<file path="config.mk">
export PLATFORM = ihp-sg13g2
export DESIGN_NAME = score_event_queue
export DESIGN_NICKNAME = d
export VERILOG_FILES = /design/src/rtl/score_event_queue.sv
export SDC_FILE = /design/constraint.sdc
export NUM_CORES = 1
export LEC_CHECK = 0
export BUFFER_PORTS_ARGS = -buffer_cell sg13g2_buf_4
export CAP_MARGIN = 20
export CORE_MARGIN = 24
export CORE_UTILIZATION = 25
export CTS_CLUSTER_SIZE = 8
export DETAILED_ROUTE_END_ITERATION = 6
export GPL_TIMING_DRIVEN = 1
export MAX_ROUTING_LAYER = Metal4
export SLEW_MARGIN = 20
export SYNTH_ARGS = -nofsm -noshare
export SYNTH_HDL_FRONTEND = slang
export SYNTH_SLANG_ARGS = --single-unit
</file>
<file path="constraint.sdc">
create_clock -name clk -period 1.4 [get_ports clk]
set_input_delay 0.21 -clock clk [delete_from_list [all_inputs] [get_ports clk]]
set_output_delay 0.21 -clock clk [all_outputs]
set_load 0.005 [all_outputs]
</file>
<file path="src/rtl/score_event_queue.sv">
// score_event_queue
// Buffers collision hit events in a small FIFO and replays them to the score
// accumulator as single-cycle add pulses. Each pulse carries a BCD point value.
// A fixed idle gap after every pulse keeps requests from overlapping an add
// that is still in flight.
module score_event_queue #(
    parameter int DIGITS     = 4,
    parameter int DEPTH      = 4,
    parameter int GAP_CYCLES = 8
) (
    input  logic                       clk,
    input  logic                       resetN,
    input  logic                       clear,
    input  logic                       hit_valid,
    input  logic [1:0]                 hit_type,
    output logic                       add,
    output logic [DIGITS-1:0][3:0]     sum,
    output logic [$clog2(DEPTH):0]     pending,
    output logic                       overflow
);

    localparam int PW = $clog2(DEPTH);
    localparam int CW = PW + 1;
    localparam int GW = $clog2(GAP_CYCLES + 1);

    typedef enum logic [1:0] {
        ST_IDLE  = 2'd0,
        ST_ISSUE = 2'd1,
        ST_GAP   = 2'd2
    } state_t;

    state_t                   state_q, state_d;
    logic [PW-1:0]            rd_ptr_q, rd_ptr_d;
    logic [PW-1:0]            wr_ptr_q, wr_ptr_d;
    logic [CW-1:0]            count_q, count_d;
    logic [GW-1:0]            gap_q, gap_d;
    logic [DIGITS-1:0][3:0]   sum_q, sum_d;
    logic                     overflow_q, overflow_d;
    logic [1:0]               mem_q [DEPTH];

    logic                     empty;
    logic                     full;
    logic                     pop_slot;
    logic                     pop;
    logic                     push;
    logic                     drop;

    // Only the 2-bit type is stored; the point value is derived when popped.
    function automatic logic [DIGITS-1:0][3:0] type_to_bcd(input logic [1:0] t);
        logic [DIGITS-1:0][3:0] v;
        v = '0;
        case (t)
            2'd0:    v[1] = 4'd2;   // large asteroid: 20
            2'd1:    v[1] = 4'd5;   // medium asteroid: 50
            2'd2:    v[2] = 4'd1;   // small asteroid: 100
            default: v[3] = 4'd1;   // saucer: 1000
        endcase
        return v;
    endfunction

    // Handshake decode. The pop decision uses the pre-push count, so a hit that
    // arrives at an empty queue is issued one cycle later. A full queue still
    // accepts a hit in a cycle where it also pops.
    always_comb begin
        empty    = (count_q == '0);
        full     = (count_q == CW'(DEPTH));
        pop_slot = (state_q == ST_IDLE) || ((state_q == ST_GAP) && (gap_q == GW'(1)));
        pop      = !clear && pop_slot && !empty;
        push     = !clear && hit_valid && (!full || pop);
        drop     = !clear && hit_valid && full && !pop;
    end

    // FIFO pointer, occupancy and sticky overflow next-state. Clear flushes them.
    always_comb begin
        rd_ptr_d   = rd_ptr_q;
        wr_ptr_d   = wr_ptr_q;
        count_d    = count_q;
        overflow_d = overflow_q;
        if (clear) begin
            rd_ptr_d   = '0;
            wr_ptr_d   = '0;
            count_d    = '0;
            overflow_d = 1'b0;
        end else begin
            if (pop) begin
                rd_ptr_d = rd_ptr_q + PW'(1);
            end
            if (push) begin
                wr_ptr_d = wr_ptr_q + PW'(1);
            end
            count_d    = count_q + CW'(push) - CW'(pop);
            overflow_d = overflow_q | drop;
        end
    end

    // Issue sequencer: IDLE -> ISSUE (one add cycle) -> GAP (GAP_CYCLES idle)
    // -> ISSUE again on the last gap cycle if work is waiting.
    always_comb begin
        state_d = state_q;
        gap_d   = gap_q;
        sum_d   = sum_q;
        if (clear) begin
            state_d = ST_IDLE;
            gap_d   = '0;
            sum_d   = '0;
        end else begin
            case (state_q)
                ST_IDLE: begin
                    if (pop) begin
                        state_d = ST_ISSUE;
                    end
                end
                ST_ISSUE: begin
                    gap_d   = GW'(GAP_CYCLES);
                    state_d = ST_GAP;
                end
                ST_GAP: begin
                    gap_d = gap_q - GW'(1);
                    if (gap_q == GW'(1)) begin
                        state_d = pop ? ST_ISSUE : ST_IDLE;
                    end
                end
                default: begin
                    state_d = ST_IDLE;
                    gap_d   = '0;
                end
            endcase
            // sum only moves on a pop, so it stays stable through ISSUE and GAP.
            if (pop) begin
                sum_d = type_to_bcd(mem_q[rd_ptr_q]);
            end
        end
    end

    // FIFO storage; contents need no reset because occupancy gates every read.
    always_ff @(posedge clk) begin
        if (push) begin
            mem_q[wr_ptr_q] <= hit_type;
        end
    end

    // Control and output registers; reset drops any in-flight pulse at once.
    always_ff @(posedge clk or negedge resetN) begin
        if (!resetN) begin
            state_q    <= ST_IDLE;
            rd_ptr_q   <= '0;
            wr_ptr_q   <= '0;
            count_q    <= '0;
            gap_q      <= '0;
            sum_q      <= '0;
            overflow_q <= 1'b0;
        end else begin
            state_q    <= state_d;
            rd_ptr_q   <= rd_ptr_d;
            wr_ptr_q   <= wr_ptr_d;
            count_q    <= count_d;
            gap_q      <= gap_d;
            sum_q      <= sum_d;
            overflow_q <= overflow_d;
        end
    end

    // The add pulse is decoded straight from the registered state.
    always_comb begin
        add      = (state_q == ST_ISSUE);
        sum      = sum_q;
        pending  = count_q;
        overflow = overflow_q;
    end

endmodule

</file>
### Yosys cells after proc, flatten, opt, wreduce, memory -nomap -nowiden

Memory sizes are Yosys's and may differ from the RTL's.
Cells that the tools add are included.

* register bits: 30
* latch bits: 0
* memory bits (writable): 8
* bits in read-only memories: 0
* input bits: 6
* output and inout bits: 21
* logic and storage cells: 66
* memories kept: 1

Memory list
* mem_q: words 4, width 2, read ports 1, clocked after Yosys merged registers in 0, write ports 1, RTL line 39 `logic [1:0] mem_q [DEPTH];`

* add/sub/neg operators: 5
* $mul: 0
* divide/modulo/power cells: 0
* $lt $le $gt $ge: 0
* equality and inequality tests: 9
* shifts and indexed selects: 0
* mux-type cells: 20
* bitwise operators: 1
* reduce and logical (&&, ||, !) cells: 20

Operators by type and width (count)
* two-way mux 16 bit: 2
* two-way mux 2 bit: 7
* one-hot mux 4 bit (3 select lines): 1
* logical AND 1 bit: 7
* two-way mux 1 bit: 6
* one-hot mux 2 bit (3 select lines): 1
* one-hot mux 3 bit (2 select lines): 1
* adder 2 x 1 -> 2 bit (second input constant): 2
* equality test 2 x 1 -> 1 bit (second input constant): 2
* equality test 2 bit (second input constant): 2
* equality test 4 x 1 -> 1 bit (second input constant): 1
* logical NOT 1 bit: 4
* logical NOT 2 bit: 2
* two-way mux 4 bit: 1
* nonzero test 2 bit: 2
* subtractor 4 x 1 -> 4 bit (second input constant): 1
* adder 3 x 1 -> 3 bit: 1
* equality test 3 bit (second input constant): 1
* logical NOT 3 bit: 1
* two-way mux 3 bit: 1
* != test 3 x 2 -> 1 bit (second input constant): 1
* != test 3 bit (second input constant): 1
* OR reduction 3 bit: 1
* subtractor 3 x 1 -> 3 bit: 1
* other kinds (4): 5

### Longest topological paths before layout

Gate-level depths: netlist of run 1.

* depth after elaboration: 10
* mapped depth: 7
* mapped depth without buffers: 6

### Worst setup path after synthesis of run 1

Ideal clock, no wire load.

* path kind: register to register
* start: reg gap_q[1]
* end: mem mem_q[3][0]
* setup time: 122 ps
* data arrival time: 967 ps
* required time: 1278 ps
* setup slack: 311 ps
* stages on the path, launching flop included: 7
* buffers on the path: 1
* clock period less this slack: 1089 ps
* path through: dfrbpq_1 > or2_1 > o21ai_1 > buf_4 > a21oi_2 > nor4_2 > mux2_1

* word-level cells in the longest chain between the ends: 9

RTL lines
* start, declared: RTL line 36 `logic [GW-1:0] gap_q, gap_d;`
* start signal, assigned: RTL line 157 `gap_q <= gap_d;`
* equality test 4 x 1 -> 1 bit: RTL line 67 `pop_slot = (state_q == ST_IDLE) || ((state_q == ST_GAP) && (gap_q == GW'(1)));`
* logical AND 1 bit: RTL line 67
* logical OR 1 bit: RTL line 67
* logical AND 1 bit (2 in series): RTL line 68 `pop = !clear && pop_slot && !empty;`
* logical OR 1 bit: RTL line 69 `push = !clear && hit_valid && (!full || pop);`
* logical AND 1 bit: RTL line 69
* two-way mux 1 bit: RTL line 137 `if (push) begin`
* two-way mux 1 bit (implied by the code): RTL line 138 `mem_q[wr_ptr_q] <= hit_type;`
* end, declared: RTL line 39

No other way between the ends.

### Final worst setup path of run 1

Ends and elaborated chain as after synthesis.

==> out/metrics.csv, run 1 <==
stage;metric;value;unit
power_and_ir_drop;p_leak;448;nW
routing;ant_nets;0;
critical_path;reg2reg_to;mem_q[3][0]$_DFFE_PP_;
sta;max_freq;0.836;GHz
floorplanning;rows;26;
synth;synth.avg_cell_area;17.9;sq um
power_and_ir_drop;switching_share;18.7;%
sta;maxSlewHeadroom;89.8;%
clock_network;cts_tree;done;
sta;finalMaxSlewViolations;0;
floorplanning;fp.coreArea;0.00991;sq mm
critical_path;cp_cell_sequence;or2_1 > o21ai_1 > a21oi_2 > nor4_2 > mux2_1;
critical_path;cp_top_family;compound AO/OA/AOI/OAI gates;
critical_path;path_class;reg2reg;
synth;ys_seq_area_share;50.1;%
critical_path;endpoint_kind;flop;
global_routing;antenna_found_initial;0;
outcome;outcome;finished clean;
sta;hold_viol_final;0;
clock_network;cts_root_buf;buf_4;
place;port_buffers;15;
clock_network;clock_path_buffers;2;
critical_path;rr_startpoint;gap_q[1]$_DFFE_PN0P_;
min_path;hold_path_end;wr_ptr_q[1]$_DFFE_PN0P_;
clock_network;post_cts_resized;0;
min_path;min-delay-start;clear;
synth;yosysTopAreaCellShare;50.1;%
synth;synth_warnings;1;
final_layout;utilization;29.0;%
power_and_ir_drop;ir_worst_vdd;3.36;mV
power_and_ir_drop;p_comb_share;14.4;%
synth;ys.flop_type;dfrbpq_1;
routing;wl_per_cell;23.5;um
final_layout;nets;181;
sta;setup_viol;0;
routing;drtIter0Drc;32;
critical_path;worst_ep_required_time;1.48;ns
global_routing;grt_pass1_wl;6620;um
final_layout;n_antenna_cell;0;
min_path;hold_depth;2;
sta;finalCritPeriodShare;85.4;%
clock_network;clock_latency;0.20;ns
global_routing;grt_overflow;0;
global_routing;grtUsageTotal;3.73;%
routing;wl_metal3;1950;um
final_layout;area_growth_syn_to_layout;13.2;%
routing;firstDrtPassIters;4;
sta;period_needed;1.20;ns
synth;synth_common_cells;26 x dfrbpq_1, 14 x buf_1, 12 x nor2_1;
clock_network;cts_buffers;5;
floorplanning;tap_cells;0;
synth;yosys-top-cells-area;dfrbpq_1 50%, mux2_1 6.4%, buf_1 4.0%, a21oi_1 3.9%, nor2_1 3.4%;
critical_path;crit_path_max_incr_delay;0.23;ns
synth;synth_area_leader_cell;dfrbpq_1;
place;place_hpwl;3350;um
place;dp.cells;168;
sta;worst_clock_skew;0.00609;ns
critical_path;worstRegToRegCells;5;
critical_path;cp.arrival;1.28;ns
run;maxCapViolations;0;
clock_network;clock-sinks;26;
global_routing;grt_pass1_vias;1068;
routing;metal4WireLength;34;um
synth;synth_cell_types;36;
synth;synth_cells;142;
synth;synth.most_common_cell;dfrbpq_1;
clock_network;clkSlewWorstSetupHoldPaths;0.05;ns
sta;worst_slew_pin_slew;0.256;ns
min_path;hold_class;in2reg;
power_and_ir_drop;power_density;600;mW/mm^2
critical_path;crit_fanout;4;
floorplanning;ios;27;
final_layout;final_layout_size_suffix_gt1_share;17.1;%
clock_network;cts_hold_buf;0;
floorplanning;dieArea;0.0222;sq mm
sta;drv_fanout;0;
routing;drc;0;
sta;rsz0062_at_grt;false;
floorplanning;die_h;149;um
power_and_ir_drop;seqPwrFrac;68.2;%
power_and_ir_drop;intPower;1.40;mW
critical_path;critPathBufInv;0;
routing;vias_per_cell;5.61;
clock_network;cts_setup_buffers;0;
routing;wl_metal2;2130;um
clock_network;htree_levels;2;
synth;synth_area;0.00254;sq mm
power_and_ir_drop;switchingPower;0.322;mW
place;gp_congestion;0.616;
floorplanning;dieWidth;149;um
critical_path;start_kind;flop;
critical_path;rrSetupSlack;0.20;ns
global_routing;grt_max_degree;9;
routing;totalWireLength;4120;um
routing;vias;982;
final_layout;finalNonFillerCells;175;
power_and_ir_drop;pwr-share-clk;17.4;%
synth;ys_ff_latch;26;
sta;tns;0;ns
floorplanning;start_util;25.7;%
critical_path;slowest_stage;o21ai_1;
-- layout by cell type (no fill, tap or decap), types with 3 or more instances in the layout --
cell	synthesis	routed
mux2_1	9	9
nor2_1	12	12
tielo	1	11
a21oi_1	11	11
nor3_1	3	3
buf_4	1	20
o21ai_1	7	7
xnor2_1	4	4
tiehi	1	8
nand3_1	7	7
inv_1	4	6
buf_1	14	10
nand3b_1	4	4
nand2_1	10	10
dfrbpq_1	26	26
-- kinds of logic (layout without fill, tap and decap cells) --
family	count (synthesis)	count (layout)	synth area share, %
other	2	19	0.571
xor gates and xnor gates	6	6	3.43
and+or+nand+nor	54	54	20.4
muxes	11	11	9.42
AOI/OAI and AO/OA	21	21	8.14
DFF	26	26	50.1
buffers and inverters	22	38	7.92
-- worst max-delay path by stage --
stage,endpoint,cells past startpoint,slack (ns),from
5_1_grt,rd_ptr_q[1]$_DFFE_PN0P_,6,0.11,gap_q[1]$_DFFE_PN0P_
4_1_cts,mem_q[3][0]$_DFFE_PP_,5,0.22,gap_q[1]$_DFFE_PN0P_
6_report,mem_q[3][0]$_DFFE_PP_,5,0.20,gap_q[1]$_DFFE_PN0P_
3_3_place_gp,mem_q[2][1]$_DFFE_PP_,5,0.26,gap_q[2]$_DFFE_PN0P_
2_1_floorplan,mem_q[3][0]$_DFFE_PP_,6,0.31,gap_q[1]$_DFFE_PN0P_
3_5_place_dp,mem_q[3][0]$_DFFE_PP_,5,0.22,gap_q[1]$_DFFE_PN0P_
-- metal layers --
metal   share of wire (%)  vias up  global-route usage (%)
Metal2                 52      434                    6.14
Metal3                 47        3                    4.73
Metal5                  0        -                       -
Metal1                  -      545                       -
Metal4               0.83        0                       0
-- registers in the layout, summed over array words and instances (netlist names) --
name      count
mem_q         8
state_q       2
overflow      1
gap_q         4
pending       3
rd_ptr_q      2
sum           4
wr_ptr_q      2
-- area by class of cell --
cell class,count,area [sq um]
repair buffers,25,290
flip-flops and latches,26,1270
tie cells,19,138
clock inverters,2,10.9
fillers,673,7030
clock buffers,5,72.6
multi-input cells,92,1050
inverters,6,39.9
-- power groups by stage --
| stage | clock [mW] | combinational, mW | sequential (mW) |
|---|---|---|---|
| finish | 0.301 | 0.248 | 1.18 |
| global route | 0.345 | 0.278 | 1.19 |
| CTS | 0.317 | 0.249 | 1.18 |
| detailed placement | 0 | 0.249 | 1.19 |
| global placement | 0 | 0.246 | 1.19 |
| floorplan | 0 | 0.187 | 1.18 |
-- stage by stage --
step                instance area, sq um  power, mW  hold WS (ns)  setup slack [ns]
finish                              2880       1.73         0.179             0.204
global route                        2880       1.81         0.185             0.109
CTS                                 2880       1.75         0.176             0.216
detailed placement                  2790       1.44         0.285             0.224
global placement                    2790       1.44         0.277             0.255
floorplan                           2670       1.37         0.269             0.311
No activity file was read; power rests on OpenSTA's default activity.
==> inputs of run 2 (changes only) <==
--- a/config.mk
+++ b/config.mk
@@ -7,7 +7,7 @@
 export LEC_CHECK = 0
 export BUFFER_PORTS_ARGS = -buffer_cell sg13g2_buf_4
 export CAP_MARGIN = 20
-export CORE_MARGIN = 24
+export CORE_MARGIN = 20
 export CORE_UTILIZATION = 25
 export CTS_CLUSTER_SIZE = 8
 export DETAILED_ROUTE_END_ITERATION = 6
==> out/metrics.csv, run 2 (synthesis results as in run 1) <==
stage;metric;value;unit;change
outcome;outcome;finished clean;;
clock_network;clock-sinks;26;;unchanged
critical_path;critPathBufInv;2;;+2
power_and_ir_drop;ir_worst_vdd;3.21;mV;-4.6%
clock_network;cts_hold_buf;0;;unchanged
critical_path;crit_fanout;8;;+4
sta;hold_viol_final;0;;unchanged
final_layout;area_growth_syn_to_layout;13.2;%;unchanged
sta;setup_viol;0;;unchanged
clock_network;htree_levels;2;;unchanged
critical_path;cp_top_family;compound AO/OA/AOI/OAI gates;;
place;port_buffers;15;;unchanged
critical_path;path_class;reg2reg;;
final_layout;nets;181;;unchanged
power_and_ir_drop;p_leak;423;nW;-5.4%
critical_path;worstRegToRegCells;7;;+2
run;maxCapViolations;0;;unchanged
routing;totalWireLength;4070;um;-1.0%
floorplanning;rows;25;;-3.8%
floorplanning;dieArea;0.0198;sq mm;-10%
critical_path;start_kind;flop;;
routing;drc;0;;unchanged
place;gp_congestion;0.634;;+2.9%
final_layout;final_common_cell;dfrbpq_1;;
clock_network;clock_latency;0.19;ns;about the same
final_layout;final_cell_mix;26 x dfrbpq_1, 20 x buf_4, 12 x nor2_1;;
place;placed_area;0.00279;sq mm;unchanged
critical_path;reg2reg_to;pending[0]$_DFF_PN0_;;
min_path;min-delay-start;clear;;
sta;period_needed;1.22;ns;+0.0211 ns
place;place_hpwl;3200;um;-4.5%
sta;finalMaxSlewViolations;0;;unchanged
clock_network;cts_setup_buffers;0;;unchanged
min_path;hold_depth;2;;unchanged
clock_network;post_cts_resized;0;;unchanged
floorplanning;die_h;141;um;-5.4%
global_routing;grt_pass1_vias;1046;;-2.1%
critical_path;crit_path_max_incr_delay;0.20;ns;-0.03 ns
power_and_ir_drop;power_density;598;mW/mm^2;-0.26%
global_routing;grt_overflow;0;;unchanged
global_routing;grt_pass1_wl;6410;um;-3.1%
clock_network;cts_root_buf;buf_4;;
critical_path;slowest_stage;buf_1;;
final_layout;largest_reg_flops;8;;unchanged
min_path;hold_class;in2reg;;
sta;finalCritPeriodShare;86.9;%;+1.5 points
sta;max_freq;0.822;GHz;-1.7%
sta;worst_slew_pin_slew;0.184;ns;-0.0722 ns
floorplanning;dieWidth;141;um;-5.4%
sta;maxSlewHeadroom;92.7;%;+2.9 points
global_routing;grt_max_degree;9;;unchanged
final_layout;final_area;0.00288;sq mm;unchanged
final_layout;final_layout_size_suffix_gt1_share;17.1;%;unchanged
final_layout;top_register;mem_q;;
floorplanning;start_util;26.8;%;+1.2 points
clock_network;clock_path_buffers;2;;unchanged
clock_network;cts_buffers;5;;unchanged
routing;vias_per_cell;5.65;;+0.71%
global_routing;grtUsageTotal;4.11;%;+0.38 points
global_routing;antenna_found_initial;0;;unchanged
routing;drtIter0Drc;25;;-22%
sta;tns;0;ns;unchanged
routing;wl_per_cell;23.3;um;-1.0%
critical_path;rr_startpoint;gap_q[1]$_DFFE_PN0P_;;
final_layout;n_antenna_cell;0;;unchanged
routing;vias;989;;+0.71%
floorplanning;fp.coreArea;0.00948;sq mm;-4.3%
routing;ant_nets;0;;unchanged
min_path;hold_path_end;pending[0]$_DFF_PN0_;;
final_layout;utilization;30.4;%;+1.3 points
clock_network;clkSlewWorstSetupHoldPaths;0.05;ns;about the same
sta;drv_fanout;0;;unchanged
floorplanning;ios;27;;unchanged
critical_path;endpoint_kind;flop;;
clock_network;cts_tree;done;;
critical_path;cp.arrival;1.28;ns;about the same
sta;worst_clock_skew;0.00401;ns;-0.00209 ns
routing;firstDrtPassIters;4;;unchanged
critical_path;worst_ep_required_time;1.46;ns;-0.02 ns
sta;rsz0062_at_grt;false;;
floorplanning;tap_cells;0;;unchanged
critical_path;cp_cell_sequence;or2_1 > o21ai_1 > buf_1 > nand2_2 > inv_4 > a21oi_1 > a221oi_1;;
critical_path;rrSetupSlack;0.18;ns;-0.02 ns
run 2: cell counts in the layout (fill, tap and decap cells not counted):
Identical to the previous run, type by type.
run 2: report_power, final:
part           switching (mW)  internal (mW)
clock network           0.160          0.136
registers              0.0464           1.13
logic                   0.111          0.138
run 2: worst max path at each step:
stage | from | endpoint | slack (ns) | depth (start not counted)
after detailed placement | gap_q[1]$_DFFE_PN0P_ | pending[0]$_DFF_PN0_ | 0.19 | 7
after floorplan | gap_q[1]$_DFFE_PN0P_ | mem_q[3][0]$_DFFE_PP_ | 0.31 | 6
after CTS | gap_q[1]$_DFFE_PN0P_ | pending[0]$_DFF_PN0_ | 0.17 | 7
after global placement | gap_q[1]$_DFFE_PN0P_ | mem_q[3][1]$_DFFE_PP_ | 0.22 | 5
after global routing | gap_q[1]$_DFFE_PN0P_ | pending[0]$_DFF_PN0_ | 0.09 | 7
final | gap_q[1]$_DFFE_PN0P_ | pending[0]$_DFF_PN0_ | 0.18 | 7
run 2: area by class of cell:
type	count	area (sq um)
timing repair buffer	25	290
clock buffer	5	72.6
clock inverter	2	10.9
inverter	6	39.9
tie	19	138
multi-input combinational	92	1050
sequential	26	1270
fill	632	6600
run 2: layer usage:
layer / GRT usage [%] / up-vias / share of wire, % / wire [um]
Metal1: - / 546 / - / -
Metal2: 6.74 / 441 / 52 / 2100
Metal3: 5.22 / 2 / 48 / 1970
Metal4: 0 / 0 / 0.049 / 2
Metal5: - / - / 0 / 0
run 2: worst register-to-register path, stage delays in order (launching register included):
cell and delay, ns:
dfrbpq_1 0.19, or2_1 0.12, o21ai_1 0.16, buf_1 0.20, nand2_2 0.13, inv_4 0.06
a21oi_1 0.07, a221oi_1 0.15
run 2: per-stage QoR:
stage | setup slack, ns | hold slack, ns | total power [mW] | cells
final | 0.183 | 0.191 | 1.72 | 175
after global routing | 0.0859 | 0.185 | 1.79 | 175
after CTS | 0.171 | 0.187 | 1.73 | 175
after detailed placement | 0.188 | 0.289 | 1.44 | 168
after global placement | 0.220 | 0.276 | 1.44 | 168
after floorplan | 0.311 | 0.269 | 1.37 | 159
==> inputs of run 3 (changes only) <==
--- a/config.mk
+++ b/config.mk
@@ -9,6 +9,7 @@
 export CAP_MARGIN = 20
 export CORE_MARGIN = 20
 export CORE_UTILIZATION = 25
+export CTS_BUF_LIST = sg13g2_buf_8 sg13g2_buf_16
 export CTS_CLUSTER_SIZE = 8
 export DETAILED_ROUTE_END_ITERATION = 6
 export GPL_TIMING_DRIVEN = 1
==> out/metrics.csv, run 3 (synthesis results as in run 1) <==
stage;metric;value;unit;change
clock_network;cts_setup_buffers;0;;unchanged
routing;drtIter0Drc;26;;+4.0%
sta;worst_slew_pin_slew;0.186;ns;+0.00191 ns
sta;setup_viol;0;;unchanged
final_layout;area_growth_syn_to_layout;15.0;%;
final_layout;seq_area;0.00127;sq mm;unchanged
place;port_buffers;15;;unchanged
clock_network;clock-sinks;26;;unchanged
clock_network;cts_root_buf;buf_8;;
global_routing;grt_max_degree;9;;unchanged
sta;max_freq;0.823;GHz;+0.13%
clock_network;cts_hold_buf;0;;unchanged
global_routing;antenna_found_initial;0;;unchanged
clock_network;cts_buffers;5;;unchanged
critical_path;rr_startpoint;gap_q[1]$_DFFE_PN0P_;;
floorplanning;dieArea;0.0198;sq mm;unchanged
routing;metal4WireLength;8;um;+300%
floorplanning;fp.coreArea;0.00948;sq mm;unchanged
routing;ant_nets;0;;unchanged
critical_path;path_class;reg2reg;;
sta;hold_slack;0.245;ns;+0.0538 ns
final_layout;final_layout_size_suffix_gt1_share;17.1;%;unchanged
routing;firstDrtPassIters;4;;unchanged
sta;tns;0;ns;unchanged
place;placed_area;0.00279;sq mm;unchanged
clock_network;htree_levels;2;;unchanged
min_path;hold_depth;2;;unchanged
critical_path;start_kind;flop;;
final_layout;final_cell_mix;26 x dfrbpq_1, 15 x buf_4, 12 x nor2_1;;
final_layout;final_area;0.00292;sq mm;+1.6%
critical_path;rrSetupSlack;0.18;ns;about the same
final_layout;fillCellCount;635;;+0.47%
min_path;hold_class;in2reg;;
place;dp.cells;168;;unchanged
power_and_ir_drop;power_density;643;mW/mm^2;+7.4%
place;gp_congestion;0.634;;unchanged
final_layout;final_common_cell;dfrbpq_1;;
critical_path;worstRegToRegCells;7;;unchanged
place;dp_slack;0.188;ns;unchanged
final_layout;largest_reg_flops;8;;unchanged
final_layout;multiInputGateArea;0.00105;sq mm;unchanged
sta;hold_viol_final;0;;unchanged
sta;finalCritPeriodShare;86.8;%;-0.11 points
sta;maxSlewHeadroom;92.6;%;about the same
floorplanning;ios;27;;unchanged
critical_path;crit_fanout;8;;unchanged
sta;finalMaxSlewViolations;0;;unchanged
critical_path;worst_ep_required_time;1.40;ns;-0.06 ns
final_layout;finalNonFillerCells;175;;unchanged
sta;drv_fanout;0;;unchanged
floorplanning;rows;25;;unchanged
global_routing;grt_pass1_wl;6470;um;+1.0%
critical_path;cp.arrival;1.22;ns;-0.06 ns
routing;wl_metal3;1990;um;+1.2%
routing;vias;1003;;+1.4%
routing;wl_metal2;2100;um;-0.24%
power_and_ir_drop;p_leak;421;nW;-0.61%
final_layout;n_antenna_cell;0;;unchanged
clock_network;clock_latency;0.14;ns;-0.05 ns
global_routing;grtUsageTotal;4.15;%;+0.036 points
sta;period_needed;1.22;ns;-0.00160 ns
outcome;outcome;finished clean;;
clock_network;cts_tree;done;;
clock_network;post_cts_resized;0;;unchanged
floorplanning;die_h;141;um;unchanged
routing;topRoutingLayerUsed;Metal4;;
place;place_hpwl;3200;um;unchanged
routing;drc;0;;unchanged
final_layout;top_register;mem_q;;
critical_path;reg2reg_to;pending[0]$_DFF_PN0_;;
clock_network;clkSlewWorstSetupHoldPaths;0.03;ns;-0.02 ns
run;maxCapViolations;0;;unchanged
floorplanning;start_util;26.8;%;unchanged
routing;totalWireLength;4100;um;+0.59%
floorplanning;dieWidth;141;um;unchanged
power_and_ir_drop;ir_worst_vdd;3.22;mV;+0.37%
sta;rsz0062_at_grt;false;;
routing;vias_per_cell;5.73;;+1.4%
final_layout;nets;181;;unchanged
routing;wl_per_cell;23.4;um;+0.59%
critical_path;endpoint_kind;flop;;
clock_network;clock_path_buffers;2;;unchanged
global_routing;grt_pass1_vias;1059;;+1.2%
global_routing;grt_overflow;0;;unchanged
sta;worst_clock_skew;0.00199;ns;-0.00202 ns
min_path;min-delay-start;clear;;
floorplanning;tap_cells;0;;unchanged
min_path;hold_path_end;pending[0]$_DFF_PN0_;;
sta;fin_ws;0.185;ns;+0.00160 ns
## run 3: how the worst max path moves through the flow
stage | from | end | cells past startpoint
6_report | gap_q[1]$_DFFE_PN0P_ | pending[0]$_DFF_PN0_ | 7
5_1_grt | gap_q[1]$_DFFE_PN0P_ | pending[0]$_DFF_PN0_ | 7
4_1_cts | gap_q[1]$_DFFE_PN0P_ | pending[0]$_DFF_PN0_ | 7
3_5_place_dp | gap_q[1]$_DFFE_PN0P_ | pending[0]$_DFF_PN0_ | 7
3_3_place_gp | gap_q[1]$_DFFE_PN0P_ | mem_q[3][1]$_DFFE_PP_ | 5
2_1_floorplan | gap_q[1]$_DFFE_PN0P_ | mem_q[3][0]$_DFFE_PP_ | 6
## run 3: critical path, stage by stage (launching register included)
cell and delay, ns:
dfrbpq_1 0.19, or2_1 0.12, o21ai_1 0.17, buf_1 0.20, nand2_2 0.13, inv_4 0.06, a21oi_1 0.07, a221oi_1 0.15
## run 3: stage by stage
step | util [%] | power, mW
after global placement | 29.5 | 1.44
after detailed placement | 29.5 | 1.44
final | 30.8 | 1.88
after floorplan | - | 1.37
after CTS | 30.8 | 1.89
after global routing | 30.8 | 1.95
## run 3: metal layers
metal	vias to the layer above	global-route usage (%)
Metal1	547	-
Metal2	452	6.81
Metal3	4	5.26
Metal4	0	0
Metal5	-	-
## run 3: report_power, final
part           switching, mW  internal, mW
sequential            0.0460          1.13
combinational          0.112         0.138
clock                  0.181         0.268
total                  0.338          1.54
## run 3: area by class of cell
class	count	area share [%]
clock buffer	5	4.03
clock inverter	2	0.372
inverter	6	1.37
multi-input combinational	92	36.0
sequential	26	43.6
tie	19	4.72
timing repair buffer	25	9.93
